### src/rtl/shift_arbiter_pkg.sv
// Shared constants for the two-requester shift arbiter: datapath widths and requester ids.
package shift_arbiter_pkg;

    localparam int unsigned DATA_W = 16;
    localparam int unsigned SH_W   = 5;

    localparam logic REQ0 = 1'b0;
    localparam logic REQ1 = 1'b1;

    // Shift amounts at or beyond the operand width flood the result with the fill bit.
    localparam logic [SH_W-1:0] SH_FULL = SH_W'(DATA_W);

endpackage

### src/rtl/shift_arbiter_shifter.sv
// Combinational right shifter: logical or arithmetic, with amounts >= DATA_W saturating to the fill bit.
import shift_arbiter_pkg::*;

module right_shifter (
    input  logic [DATA_W-1:0] data,
    input  logic [SH_W-1:0]   sh,
    input  logic              sign,
    output logic [DATA_W-1:0] result
);

    logic              ext;
    logic signed [DATA_W:0] wide;
    logic signed [DATA_W:0] shifted;

    // One extra top bit carries the fill value so a single arithmetic shift covers both modes.
    always_comb begin
        ext     = sign && data[DATA_W-1];
        wide    = {ext, data};
        shifted = wide >>> sh;
        result  = (sh >= SH_FULL) ? {DATA_W{ext}} : shifted[DATA_W-1:0];
    end

endmodule

### src/rtl/shift_arbiter.sv
// Two-requester round-robin arbiter in front of a shared right shifter, with a single registered result stage.
import shift_arbiter_pkg::*;

module shift_arbiter (
    input  logic              clk,
    input  logic              rst,
    input  logic              req0_valid,
    output logic              req0_ready,
    input  logic [DATA_W-1:0] req0_data,
    input  logic [SH_W-1:0]   req0_sh,
    input  logic              req0_sign,
    input  logic              req1_valid,
    output logic              req1_ready,
    input  logic [DATA_W-1:0] req1_data,
    input  logic [SH_W-1:0]   req1_sh,
    input  logic              req1_sign,
    output logic              rsp_valid,
    input  logic              rsp_ready,
    output logic              rsp_id,
    output logic [DATA_W-1:0] rsp_data
);

    logic              prio;
    logic              accept;
    logic              grant0;
    logic              grant1;
    logic              take;
    logic              sel;
    logic [DATA_W-1:0] op_data;
    logic [SH_W-1:0]   op_sh;
    logic              op_sign;
    logic [DATA_W-1:0] shifted;

    always_comb begin
        accept     = !rsp_valid || rsp_ready;
        grant0     = req0_valid && (!req1_valid || prio == REQ0);
        grant1     = req1_valid && (!req0_valid || prio == REQ1);
        req0_ready = !rst && accept && grant0;
        req1_ready = !rst && accept && grant1;
        take       = req0_ready || req1_ready;
        sel        = grant1 ? REQ1 : REQ0;
        op_data    = sel ? req1_data : req0_data;
        op_sh      = sel ? req1_sh   : req0_sh;
        op_sign    = sel ? req1_sign : req0_sign;
    end

    right_shifter u_shifter (
        .data   (op_data),
        .sh     (op_sh),
        .sign   (op_sign),
        .result (shifted)
    );

    // A load takes precedence over a drain so back-to-back transfers never bubble.
    always_ff @(posedge clk) begin
        if (rst) begin
            rsp_valid <= 1'b0;
            rsp_data  <= '0;
            rsp_id    <= REQ0;
            prio      <= REQ0;
        end else if (take) begin
            rsp_valid <= 1'b1;
            rsp_data  <= shifted;
            rsp_id    <= sel;
            prio      <= ~sel;
        end else if (rsp_ready) begin
            rsp_valid <= 1'b0;
        end
    end

endmodule

### config.mk
export PLATFORM = ihp-sg13g2
export DESIGN_NAME = shift_arbiter
export DESIGN_NICKNAME = d
export VERILOG_FILES = /design/src/rtl/shift_arbiter_pkg.sv /design/src/rtl/shift_arbiter_shifter.sv /design/src/rtl/shift_arbiter.sv
export SDC_FILE = /design/constraint.sdc
export NUM_CORES = 1
export LEC_CHECK = 0
export BUFFER_PORTS_ARGS = -buffer_cell sg13g2_buf_2
export CAP_MARGIN = 30
export CORE_UTILIZATION = 59
export CTS_CLUSTER_SIZE = 5
export DETAILED_ROUTE_END_ITERATION = 6
export PLACE_DENSITY = 0.94
export SETUP_SLACK_MARGIN = 0.05
export SYNTH_ARGS = -nofsm -noshare
export SYNTH_HDL_FRONTEND = slang
export SYNTH_SLANG_ARGS = --single-unit
### constraint.sdc
create_clock -name clk -period 4.2 [get_ports clk]
set_clock_uncertainty 0.2 [all_clocks]
set_input_delay 0.42 -clock clk [delete_from_list [all_inputs] [get_ports clk]]
set_output_delay 0.42 -clock clk [all_outputs]
set_load 0.03 [all_outputs]
### ihp-sg13g2_excerpts/config.mk
# Some lines of ihp-sg13g2/config.mk
# The design's config.mk overrides what is set with ?=.
export DONT_USE_CELLS += \
sg13g2_lgcp_1 \
sg13g2_sighold \
sg13g2_slgcp_1 \
sg13g2_dfrbp_2
export IO_PLACER_V ?= Metal2
export IO_PLACER_H ?= Metal3
export CORE_MARGIN ?= 17.5
export PLACE_DENSITY ?= 0.65
export MIN_ROUTING_LAYER    ?= Metal2
export MAX_ROUTING_LAYER    ?= Metal5
### ihp-sg13g2_excerpts/tech.lef
# Some lines of ihp-sg13g2/lef/sg13g2_tech.lef
LAYER Metal1
  TYPE ROUTING ;
  DIRECTION HORIZONTAL ;
  PITCH 0.42 ;
  WIDTH 0.16 ;
END Metal1
LAYER Metal2
  TYPE ROUTING ;
  DIRECTION VERTICAL ;
  PITCH 0.48 ;
  WIDTH 0.20 ;
END Metal2
LAYER Metal3
  TYPE ROUTING ;
  DIRECTION HORIZONTAL ;
  PITCH 0.42 ;
  WIDTH 0.20 ;
END Metal3
LAYER Metal4
  TYPE ROUTING ;
  DIRECTION VERTICAL ;
  PITCH 0.48 ;
  WIDTH 0.20 ;
END Metal4
LAYER Metal5
  TYPE ROUTING ;
  DIRECTION HORIZONTAL ;
  PITCH 0.42 ;
  WIDTH 0.20 ;
END Metal5
# Some lines of ihp-sg13g2/lef/sg13g2_stdcell.lef
SITE CoreSite
  CLASS CORE ;
  SIZE 0.48 BY 3.78 ;
END CoreSite
### ihp-sg13g2_excerpts/setRC.tcl
# Some lines of ihp-sg13g2/setRC.tcl
# kohm/um and pF/um, for estimates until the routed wires are extracted.
set_layer_rc -layer Metal2 -resistance 2.53519E-03 -capacitance 1.69121E-04
set_layer_rc -layer Metal3 -resistance 1.54329E-03 -capacitance 1.82832E-04
set_layer_rc -layer Metal4 -resistance 6.31424E-04 -capacitance 1.66454E-04
set_layer_rc -layer Metal5 -resistance 6.84051E-04 -capacitance 8.57431E-05
set_wire_rc -signal -resistance 2.07259E-03 -capacitance 1.73072E-04
set_wire_rc -clock -resistance 2.48603E-03 -capacitance 1.44812E-04
### ihp-sg13g2_excerpts/cells.lib
/* An excerpt, not the whole library; the values are those that the flow read. Cells: for some kinds
   of gate, the type with the most instances after synthesis. Some cells of the worst setup path
   after synthesis are included. Some of that path's arcs have their delay table, with only the
   index points near the path's slews and loads. Of an arc's conditions, only those that set its
   delay on the path are kept. Further tables are examples, with their first few index points only.
   Other cells, attributes and tables are omitted. */
/* ihp-sg13g2/lib/sg13g2_stdcell_typ_1p20V_25C.lib */
library (sg13g2_stdcell_typ_1p20V_25C) {
  delay_model : table_lookup;
  capacitive_load_unit (1,pf);
  leakage_power_unit : "1pW";
  time_unit : "1ns";
  voltage_unit : "1V";
  input_threshold_pct_fall : 50;
  input_threshold_pct_rise : 50;
  nom_temperature : 25;
  nom_voltage : 1.2;
  output_threshold_pct_fall : 50;
  output_threshold_pct_rise : 50;
  slew_lower_threshold_pct_fall : 20;
  slew_lower_threshold_pct_rise : 20;
  slew_upper_threshold_pct_fall : 80;
  slew_upper_threshold_pct_rise : 80;
  operating_conditions (sg13g2_stdcell_typ_1p20V_25C) {
    process : 1;
    temperature : 25;
    voltage : 1.2;
  }
  power_lut_template (POWER_7x7ds1) {
    variable_1 : input_transition_time;
    variable_2 : total_output_net_capacitance;
  }
  lu_table_template (TIMING_DELAY_7x7ds1) {
    variable_1 : input_net_transition;
    variable_2 : total_output_net_capacitance;
  }
  power_lut_template (passive_POWER_7x1ds1) {
    variable_1 : input_transition_time;
  }
  cell (sg13g2_a21oi_1) {
    area : 9.072;
    cell_leakage_power : 114.477;
    pin (Y) {
      direction : "output";
      function : "!((A1*A2)+B1)";
    }
    pin (A1) {
      direction : "input";
      capacitance : 0.00301392;
    }
    pin (A2) {
      direction : "input";
      capacitance : 0.00304949;
    }
    pin (B1) {
      direction : "input";
      capacitance : 0.00287829;
    }
  }
  cell (sg13g2_a221oi_1) {
    area : 14.5152;
    pin (Y) {
      direction : "output";
      function : "!((A1*A2)+(B1*B2)+C1)";
      timing () {
        related_pin : "B1";
        timing_sense : negative_unate;
        timing_type : combinational;
        when : "(A1 * !A2 * B2 * !C1)";
        cell_rise (TIMING_DELAY_7x7ds1) {
          index_1 ("0.0186, 0.0966");
          index_2 ("0.001, 0.0234");
          values ( \
            "0.0954356, 0.296232", \
            "0.122105, 0.32595" \
          );
        }
      }
    }
    pin (A1) {
      direction : "input";
      capacitance : 0.00296655;
    }
    pin (A2) {
      direction : "input";
      capacitance : 0.00300247;
    }
    pin (B1) {
      direction : "input";
      capacitance : 0.00292453;
    }
    pin (B2) {
      direction : "input";
      capacitance : 0.00302059;
    }
    pin (C1) {
      direction : "input";
      capacitance : 0.0028559;
    }
  }
  cell (sg13g2_buf_1) {
    area : 7.2576;
    pin (X) {
      direction : "output";
      function : "A";
      timing () {
        related_pin : "A";
        timing_sense : positive_unate;
        timing_type : combinational;
        cell_rise (TIMING_DELAY_7x7ds1) {
          index_1 ("0.0186, 0.0966, 0.174");
          index_2 ("0.0234, 0.039, 0.0648");
          values ( \
            "0.115315, 0.158891, 0.230819", \
            "0.149228, 0.192875, 0.26469", \
            "0.170779, 0.214343, 0.286279" \
          );
        }
      }
    }
    pin (A) {
      direction : "input";
      capacitance : 0.00226339;
    }
  }
  cell (sg13g2_dfrbpq_1) {
    area : 48.9888;
    cell_leakage_power : 510.516;
    pin (Q) {
      direction : "output";
      function : "IQ";
    }
    pin (CLK) {
      direction : "input";
      capacitance : 0.00276968;
      internal_power () {
        rise_power (passive_POWER_7x1ds1) {
          index_1 ("0.0186, 0.0966");
          values ( \
            "0.0110468, 0.0106605" \
          );
        }
      }
    }
    pin (D) {
      direction : "input";
      capacitance : 0.00141962;
    }
    pin (RESET_B) {
      direction : "input";
      capacitance : 0.00508666;
    }
    ff (IQ,IQN) {
      clear : "RESET_B'";
      clocked_on : "CLK";
      next_state : "D";
    }
  }
  cell (sg13g2_mux2_1) {
    area : 18.144;
    cell_leakage_power : 246.339;
    pin (X) {
      direction : "output";
      function : "(!S*A0)+(S*A1)";
      timing () {
        related_pin : "A1";
        timing_sense : positive_unate;
        timing_type : combinational;
        cell_fall (TIMING_DELAY_7x7ds1) {
          index_1 ("0.0186, 0.0966");
          index_2 ("0.001, 0.0234");
          values ( \
            "0.0969935, 0.171768", \
            "0.128675, 0.204437" \
          );
        }
      }
      internal_power () {
        related_pin : "S";
        rise_power (POWER_7x7ds1) {
          index_1 ("0.0186, 0.0966, 0.174");
          index_2 ("0.001, 0.0234, 0.039");
          values ( \
            "0.00907677, 0.00945737, 0.00948487", \
            "0.00898543, 0.00934673, 0.00940513", \
            "0.00895423, 0.00924473, 0.00930633" \
          );
        }
      }
    }
    pin (A0) {
      direction : "input";
      capacitance : 0.00278055;
    }
    pin (A1) {
      direction : "input";
      capacitance : 0.00288461;
    }
    pin (S) {
      direction : "input";
      capacitance : 0.00505031;
    }
  }
  cell (sg13g2_nor2_1) {
    area : 7.2576;
    cell_leakage_power : 82.9235;
    pin (Y) {
      direction : "output";
      function : "!(A+B)";
    }
    pin (A) {
      direction : "input";
      capacitance : 0.00304068;
    }
    pin (B) {
      direction : "input";
      capacitance : 0.00291906;
    }
  }
  cell (sg13g2_nor3_1) {
    area : 9.072;
    pin (Y) {
      direction : "output";
      function : "!(A+B+C)";
      timing () {
        related_pin : "C";
        timing_sense : negative_unate;
        timing_type : combinational;
        cell_fall (TIMING_DELAY_7x7ds1) {
          index_1 ("0.0966, 0.174, 0.3294");
          index_2 ("0.001, 0.0234");
          values ( \
            "0.0474234, 0.119443", \
            "0.0598103, 0.153787", \
            "0.0751983, 0.2049" \
          );
        }
      }
    }
    pin (A) {
      direction : "input";
      capacitance : 0.00301098;
    }
    pin (B) {
      direction : "input";
      capacitance : 0.00302226;
    }
    pin (C) {
      direction : "input";
      capacitance : 0.00289876;
    }
  }
}
* After elaboration in Yosys (flattened, before gate mapping) *
Cells that the tools add are included.

cells by class
  order comparisons = 1
  reduce and logical (&&, ||, !) cells = 15
  divide/modulo/power cells = 0
  multiply operators = 0
  multiplexer cells = 7
  bitwise logic cells = 2
  add/subtract/negate cells = 0
  equal/unequal tests = 0
  shift-type cells = 1

operators by type and width
  kind                  count
  $mux W16              2
  $sshr A17 B5 Y16      1
  $logic_and A1 B1 Y1   6
  $ge A5 B5 Y1 const B  1
  $mux W5               1
  $logic_not A1 Y1      4
  $logic_or A1 B1 Y1    4
  $mux W1               4
  $not A1 Y1            2
  $reduce_bool A2 Y1    1

word-level totals
  memory bits (writable) = 0
  bits in read-only memories = 0
  memories = 0
  flip-flop bits (word level) = 19
  bits in latches = 0

* Depth between registers and ports, before layout *
  word-level depth = 8
  mapped depth = 9
  depth with buffers taken out = 7

* Cells and area by module *
A second synthesis with hierarchy kept.

second synthesis, totals
  cell total of the unflattened synthesis = 205
  area total of the unflattened synthesis = 3514.4 µm²

by module, submodules not included
  module         cells an instance  area an instance (µm²)  times used
  shift_arbiter  98                 2046.6                  1
  right_shifter  107                1467.7                  1

* Least setup slack after synthesis *
OpenSTA, ideal clock, no wires.

  path type = in2reg
  from = in req0_sh[1]
  to = reg rsp_data[1]
  stages on the path = 7
  arrival = 1.461 ns
  required time = 3.874 ns
  slack = 2.414 ns
  setup time = 0.126 ns
  path through = buf_1 > buf_1 > mux2_1 > mux4_1 > mux2_1 > a221oi_1 > nor3_1

on the way
  word-level cells in the longest chain between the ends = 3
  elaborated cells between the ends (all ways) = 4

RTL lines
  item                                                     RTL line                                                  text
  from (decl)                                              shift_arbiter.sv:10                                       input logic [SH_W-1:0] req0_sh,
  $mux W5 (*)                                              shift_arbiter.sv:43                                       op_sh = sel ? req1_sh : req0_sh;
  $sshr A17 B5 Y16 / $ge A5 B5 Y1 (equally long branches)  shift_arbiter_shifter.sv:19, shift_arbiter_shifter.sv:20
  $mux W16 (*)                                             shift_arbiter_shifter.sv:20                               result = (sh >= SH_FULL) ? {DATA_W{ext}} : shifted[DATA_W-1:0];
  to (signal assigned)                                     shift_arbiter.sv:63                                       rsp_data <= shifted;
  to (decl)                                                shift_arbiter.sv:20                                       output logic [DATA_W-1:0] rsp_data

Mark *: on every way between the ends. The rest lies on a longest branch, timed or not.
A chain may end at the register's enable or synchronous reset.

* Worst setup path in the final report *
  from = in req0_valid
  to = reg rsp_data[0]

on the way
  word-level cells in the longest chain between the ends = 8
  elaborated cells between the ends (all ways) = 15

RTL lines
  item                                        RTL line                                  text
  from (decl)                                 shift_arbiter.sv:7                        input logic req0_valid,
  $logic_not A1 Y1                            shift_arbiter.sv:37                       grant1 = req1_valid && (!req0_valid || prio == REQ1);
  $logic_or A1 B1 Y1                          shift_arbiter.sv:37
  $logic_and A1 B1 Y1                         shift_arbiter.sv:37
  $mux W1                                     shift_arbiter.sv:41                       sel = grant1 ? REQ1 : REQ0;
  $mux W1 / $mux W16 (equally long branches)  shift_arbiter.sv:44, shift_arbiter.sv:42
  $logic_and A1 B1 Y1                         shift_arbiter_shifter.sv:17               ext = sign && data[DATA_W-1];
  $sshr A17 B5 Y16                            shift_arbiter_shifter.sv:19               shifted = wide >>> sh;
  $mux W16                                    shift_arbiter_shifter.sv:20

Several ways; a longest one is shown, not always the timed one.

* Use of the excerpt's cells after synthesis *
cells by type
  cell type         count  area of all instances (µm²)
  mux2_1            49     889.1
  a21oi_1           32     290.3
  nor2_1            27     196.0
  dfrbpq_1          19     930.8
  buf_1             15     108.9
  nor3_1            14     127.0
  a221oi_1          12     174.2
  other types (19)  103    1188.4
  all cells         271    3904.6

* Cell delays on the worst setup path before layout *
OpenSTA, ideal clock, no wires.

launch
  path type = in2reg
  arrival at the input port = 0.4200 ns

arc by arc
  cell type  arc      edge in and out  slew at the input (ns)  fanout  load capacitance (pF)  arc delay (ns)
  buf_1      A -> X   rise -> rise     0.0000                  9       0.0366                 0.1441
  buf_1      A -> X   rise -> rise     0.1569                  10      0.0389                 0.2093
  mux2_1     S -> X   rise -> fall     0.1667                  2       0.0055                 0.2046
  mux4_1     A3 -> X  fall -> fall     0.0419                  2       0.0057                 0.1977
  mux2_1     A1 -> X  fall -> fall     0.0468                  1       0.0029                 0.1149
  a221oi_1   B1 -> Y  fall -> rise     0.0356                  1       0.0030                 0.1190
  nor3_1     C -> Y   rise -> fall     0.1104                  1       0.0014                 0.0511

at the end point
  arrival = 1.4608 ns
  required time = 3.8744 ns
  slack = 2.4137 ns

==> key figures <==
Run status
  – Outcome: finished clean

Min path
  – Hold Crit Depth: 2
  – Hold/Removal Path Class: reg -> reg

Clock tree
  – Post-CTS Resized: 0
  – Skew-Pair Late Insertion Delay: between 0.15 and 0.2 ns
  – CTS Buf Count: 5
  – Clock Path Buffers: 2
  – Clock tree root buffer cell: buf_4
  – CTS tree: built
  – Hold buffers post-CTS: 0
  – CTS clk-pin slew, worst paths: approximately 0.05 ns
  – # H-tree levels: 2
  – CTS Sinks: 19
  – Post-CTS Setup Inserts: 0

Synth
  – Post-synth top area share: a little under a quarter
  – Post-synth top cells: 49 x mux2_1, 32 x a21oi_1, 27 x nor2_1
  – Largest cells by area after synthesis: dfrbpq_1 24%, mux2_1 23%, mux4_1 8.8%, a21oi_1 7.4%, nor2_1 5.0%
  – Mapped cell area: around 0.004 mm^2
  – Syn avg cell area: roughly 14 um^2
  – Post-Syn Instances: around 270
  – Top_reg_cell synth: dfrbpq_1
  – #FFs+latches synth: 19
  – Most numerous cell in the Yosys netlist: mux2_1
  – Seq/Total Area, Yosys: 23.8%
  – Synth warnings: 1
  – Largest area contributor in the netlist: dfrbpq_1
  – Synth unique cells: 26

Critical path
  – Arr. time, crit path: 1.91 ns
  – CP peak stage delay: a little over 0.3 ns
  – Worst Path Max Fanout: 8
  – Crit-path cells: buf_2 -> nand2b_2 -> and2_1 -> buf_1 -> a21oi_1 -> buf_1 -> nor2_1 -> a21o_1 -> a221oi_1 -> a221oi_1
  – CP delay by family, top: compound AO/OA/AOI/OAI gates
  – CP required: approximately 4.1 ns
  – CP max stage cell: a21oi_1
  – Type of the worst setup path: in -> reg
  – Reg2reg setup slack: ~2.2 ns
  – WP buf/inv: 3
  – Worst setup EP type: register
  – Critical Path Stages: 10
  – FF-to-FF path depth: 9
  – CP Launch Type: input pin

STA
  – Setup violators final: 0
  – Period minus WS final: 2.05 ns
  – Slew Viols, Final: 0
  – Hold_ws: ~0.10 ns
  – Tcrit/Tclk final: between 40% and 50%
  – Sum Neg Setup Slack: 0 ns
  – Fmax: just under 500 MHz
  – Worst-margin pin slew: about 0.36 ns
  – Max-fanout violation count: 0
  – Worst setup margin: about 2.1 ns
  – Final hold violation count: 0
  – Relative slew margins: 85.8%
  – RSZ-0062 raised after global routing: false

Pwr
  – Total power: between 0.5 and 0.6 mW
  – Static leakage: approximately 130 nW
  – Worst vdd ir: around 0.65 mV
  – PwrDens: around 120 mW/mm^2

GRT
  – First-pass GRT wire length: approximately 14 mm
  – Largest net degree at the start of global routing: 9
  – GRT Resource Usage Total: 9.16%
  – Initial antenna violation count: 0
  – Vias in the first global route: around 2300
  – Gr ovfl total: 0

Route
  – Vias: roughly 2300
  – Drt pass-1 iters: 4
  – Drc violations: 0
  – Drt wl/cell: around 25 um
  – DRT antenna net count: 0
  – Final WL: around 9 mm
  – Initial detailed-routing violation count: between 200 and 250
  – DR vias/cell: approximately 6.3

Placed design
  – RePlAce Congestion: approximately 0.55
  – DP Wirelength: roughly 7.8 mm
  – IO buf count: 68
  – Pre-CTS setup slack: around 2.0 ns

Die
  – Tap cells: 0
  – Core area: 0.00640 mm^2
  – Row count: 21
  – Initial Util: between 60% and 70%
  – Ports: 69
  – Area of the die: 0.0135 mm^2
  – Die H: 116 um
  – Chip Width: 116 um

Final layout
  – # diodes: 0
  – Share of cells above drive strength 1: around 20%
  – Fillers: 317
  – Final net count: roughly 400
  – P&R area growth vs syn: 20.0%

Run
  – Total of max-cap violations: 0
## worst reg2reg max path, delay by kind of cell (launching register included)
kind | cells | stage delay [ns]
flip-flops | 1 | 0.19
AO/OA/AOI/OAI | 4 | 0.71
buffers and inverters | 2 | 0.40
AND/OR/NAND/NOR | 3 | 0.37
## cells in the final DEF, fill, tap and decap left out, drive strengths merged, types with 2 or more instances in the layout
cell type,count
a221oi,12
buf,94
nand2,16
nor3,14
nor2b,8
mux2,49
nand2b,13
and3,2
inv,11
a21oi,32
mux4,9
or3,2
nor2,27
nand3,12
and2,5
a21o,4
tiehi,19
dfrbpq,19
o21ai,9
## stage by stage
step	utilization (%)	instances	cell area, um^2
after floorplan	-	289	4040
after global placement	72.0	355	4610
after detailed placement	72.0	355	4610
after CTS	73.2	361	4680
after global routing	73.2	361	4680
final	73.2	361	4680
## metal layers
layer / wire, um / track usage [%] / up-vias
Metal2: 4850 / 25.5 / 1023
Metal5: 0 / 0 / -
Metal1: - / - / 1167
Metal4: 522 / 0.0699 / 0
Metal3: 3620 / 12.8 / 101
## registers in the layout, summed over array words and instances (netlist names)
signal / count
prio: 1
rsp_data: 16
rsp_id: 1
rsp_valid: 1
## cell families after synthesis
group           count (synthesis)  synth area share [%]
compound gates                 58                  15.6
buf+inv                        33                  6.46
flops                          19                  23.8
mux                            58                  31.6
other cells                     1                 0.186
simple gates                  102                  22.4
## final timing paths
path,end,startpoint
setup / recovery,rsp_data[0],req0_valid
hold reg to reg,rsp_data[12],rsp_data[12]
hold / removal,rsp_data[12],rsp_data[12]
setup reg to reg,rsp_data[0],prio
## layout make-up
| cell class | count | area [um^2] | area share [%] |
|---|---|---|---|
| flip-flops and latches | 19 | 931 | 19.9 |
| tie cells | 19 | 138 | 2.94 |
| inverters | 10 | 54.4 | 1.16 |
| clock inverters | 1 | 5.44 | 0.116 |
| clock buffers | 5 | 72.6 | 1.55 |
| repair buffers | 89 | 769 | 16.4 |
| multi-input cells | 218 | 2710 | 57.9 |
## where the power goes
group | switching, mW | internal, mW | total, mW
Clock | 0.0420 | 0.0445 | 0.0866
Combinational | 0.0984 | 0.0888 | 0.187
Sequential | 0.00463 | 0.262 | 0.267
No activity file was read; power rests on OpenSTA's default activity.
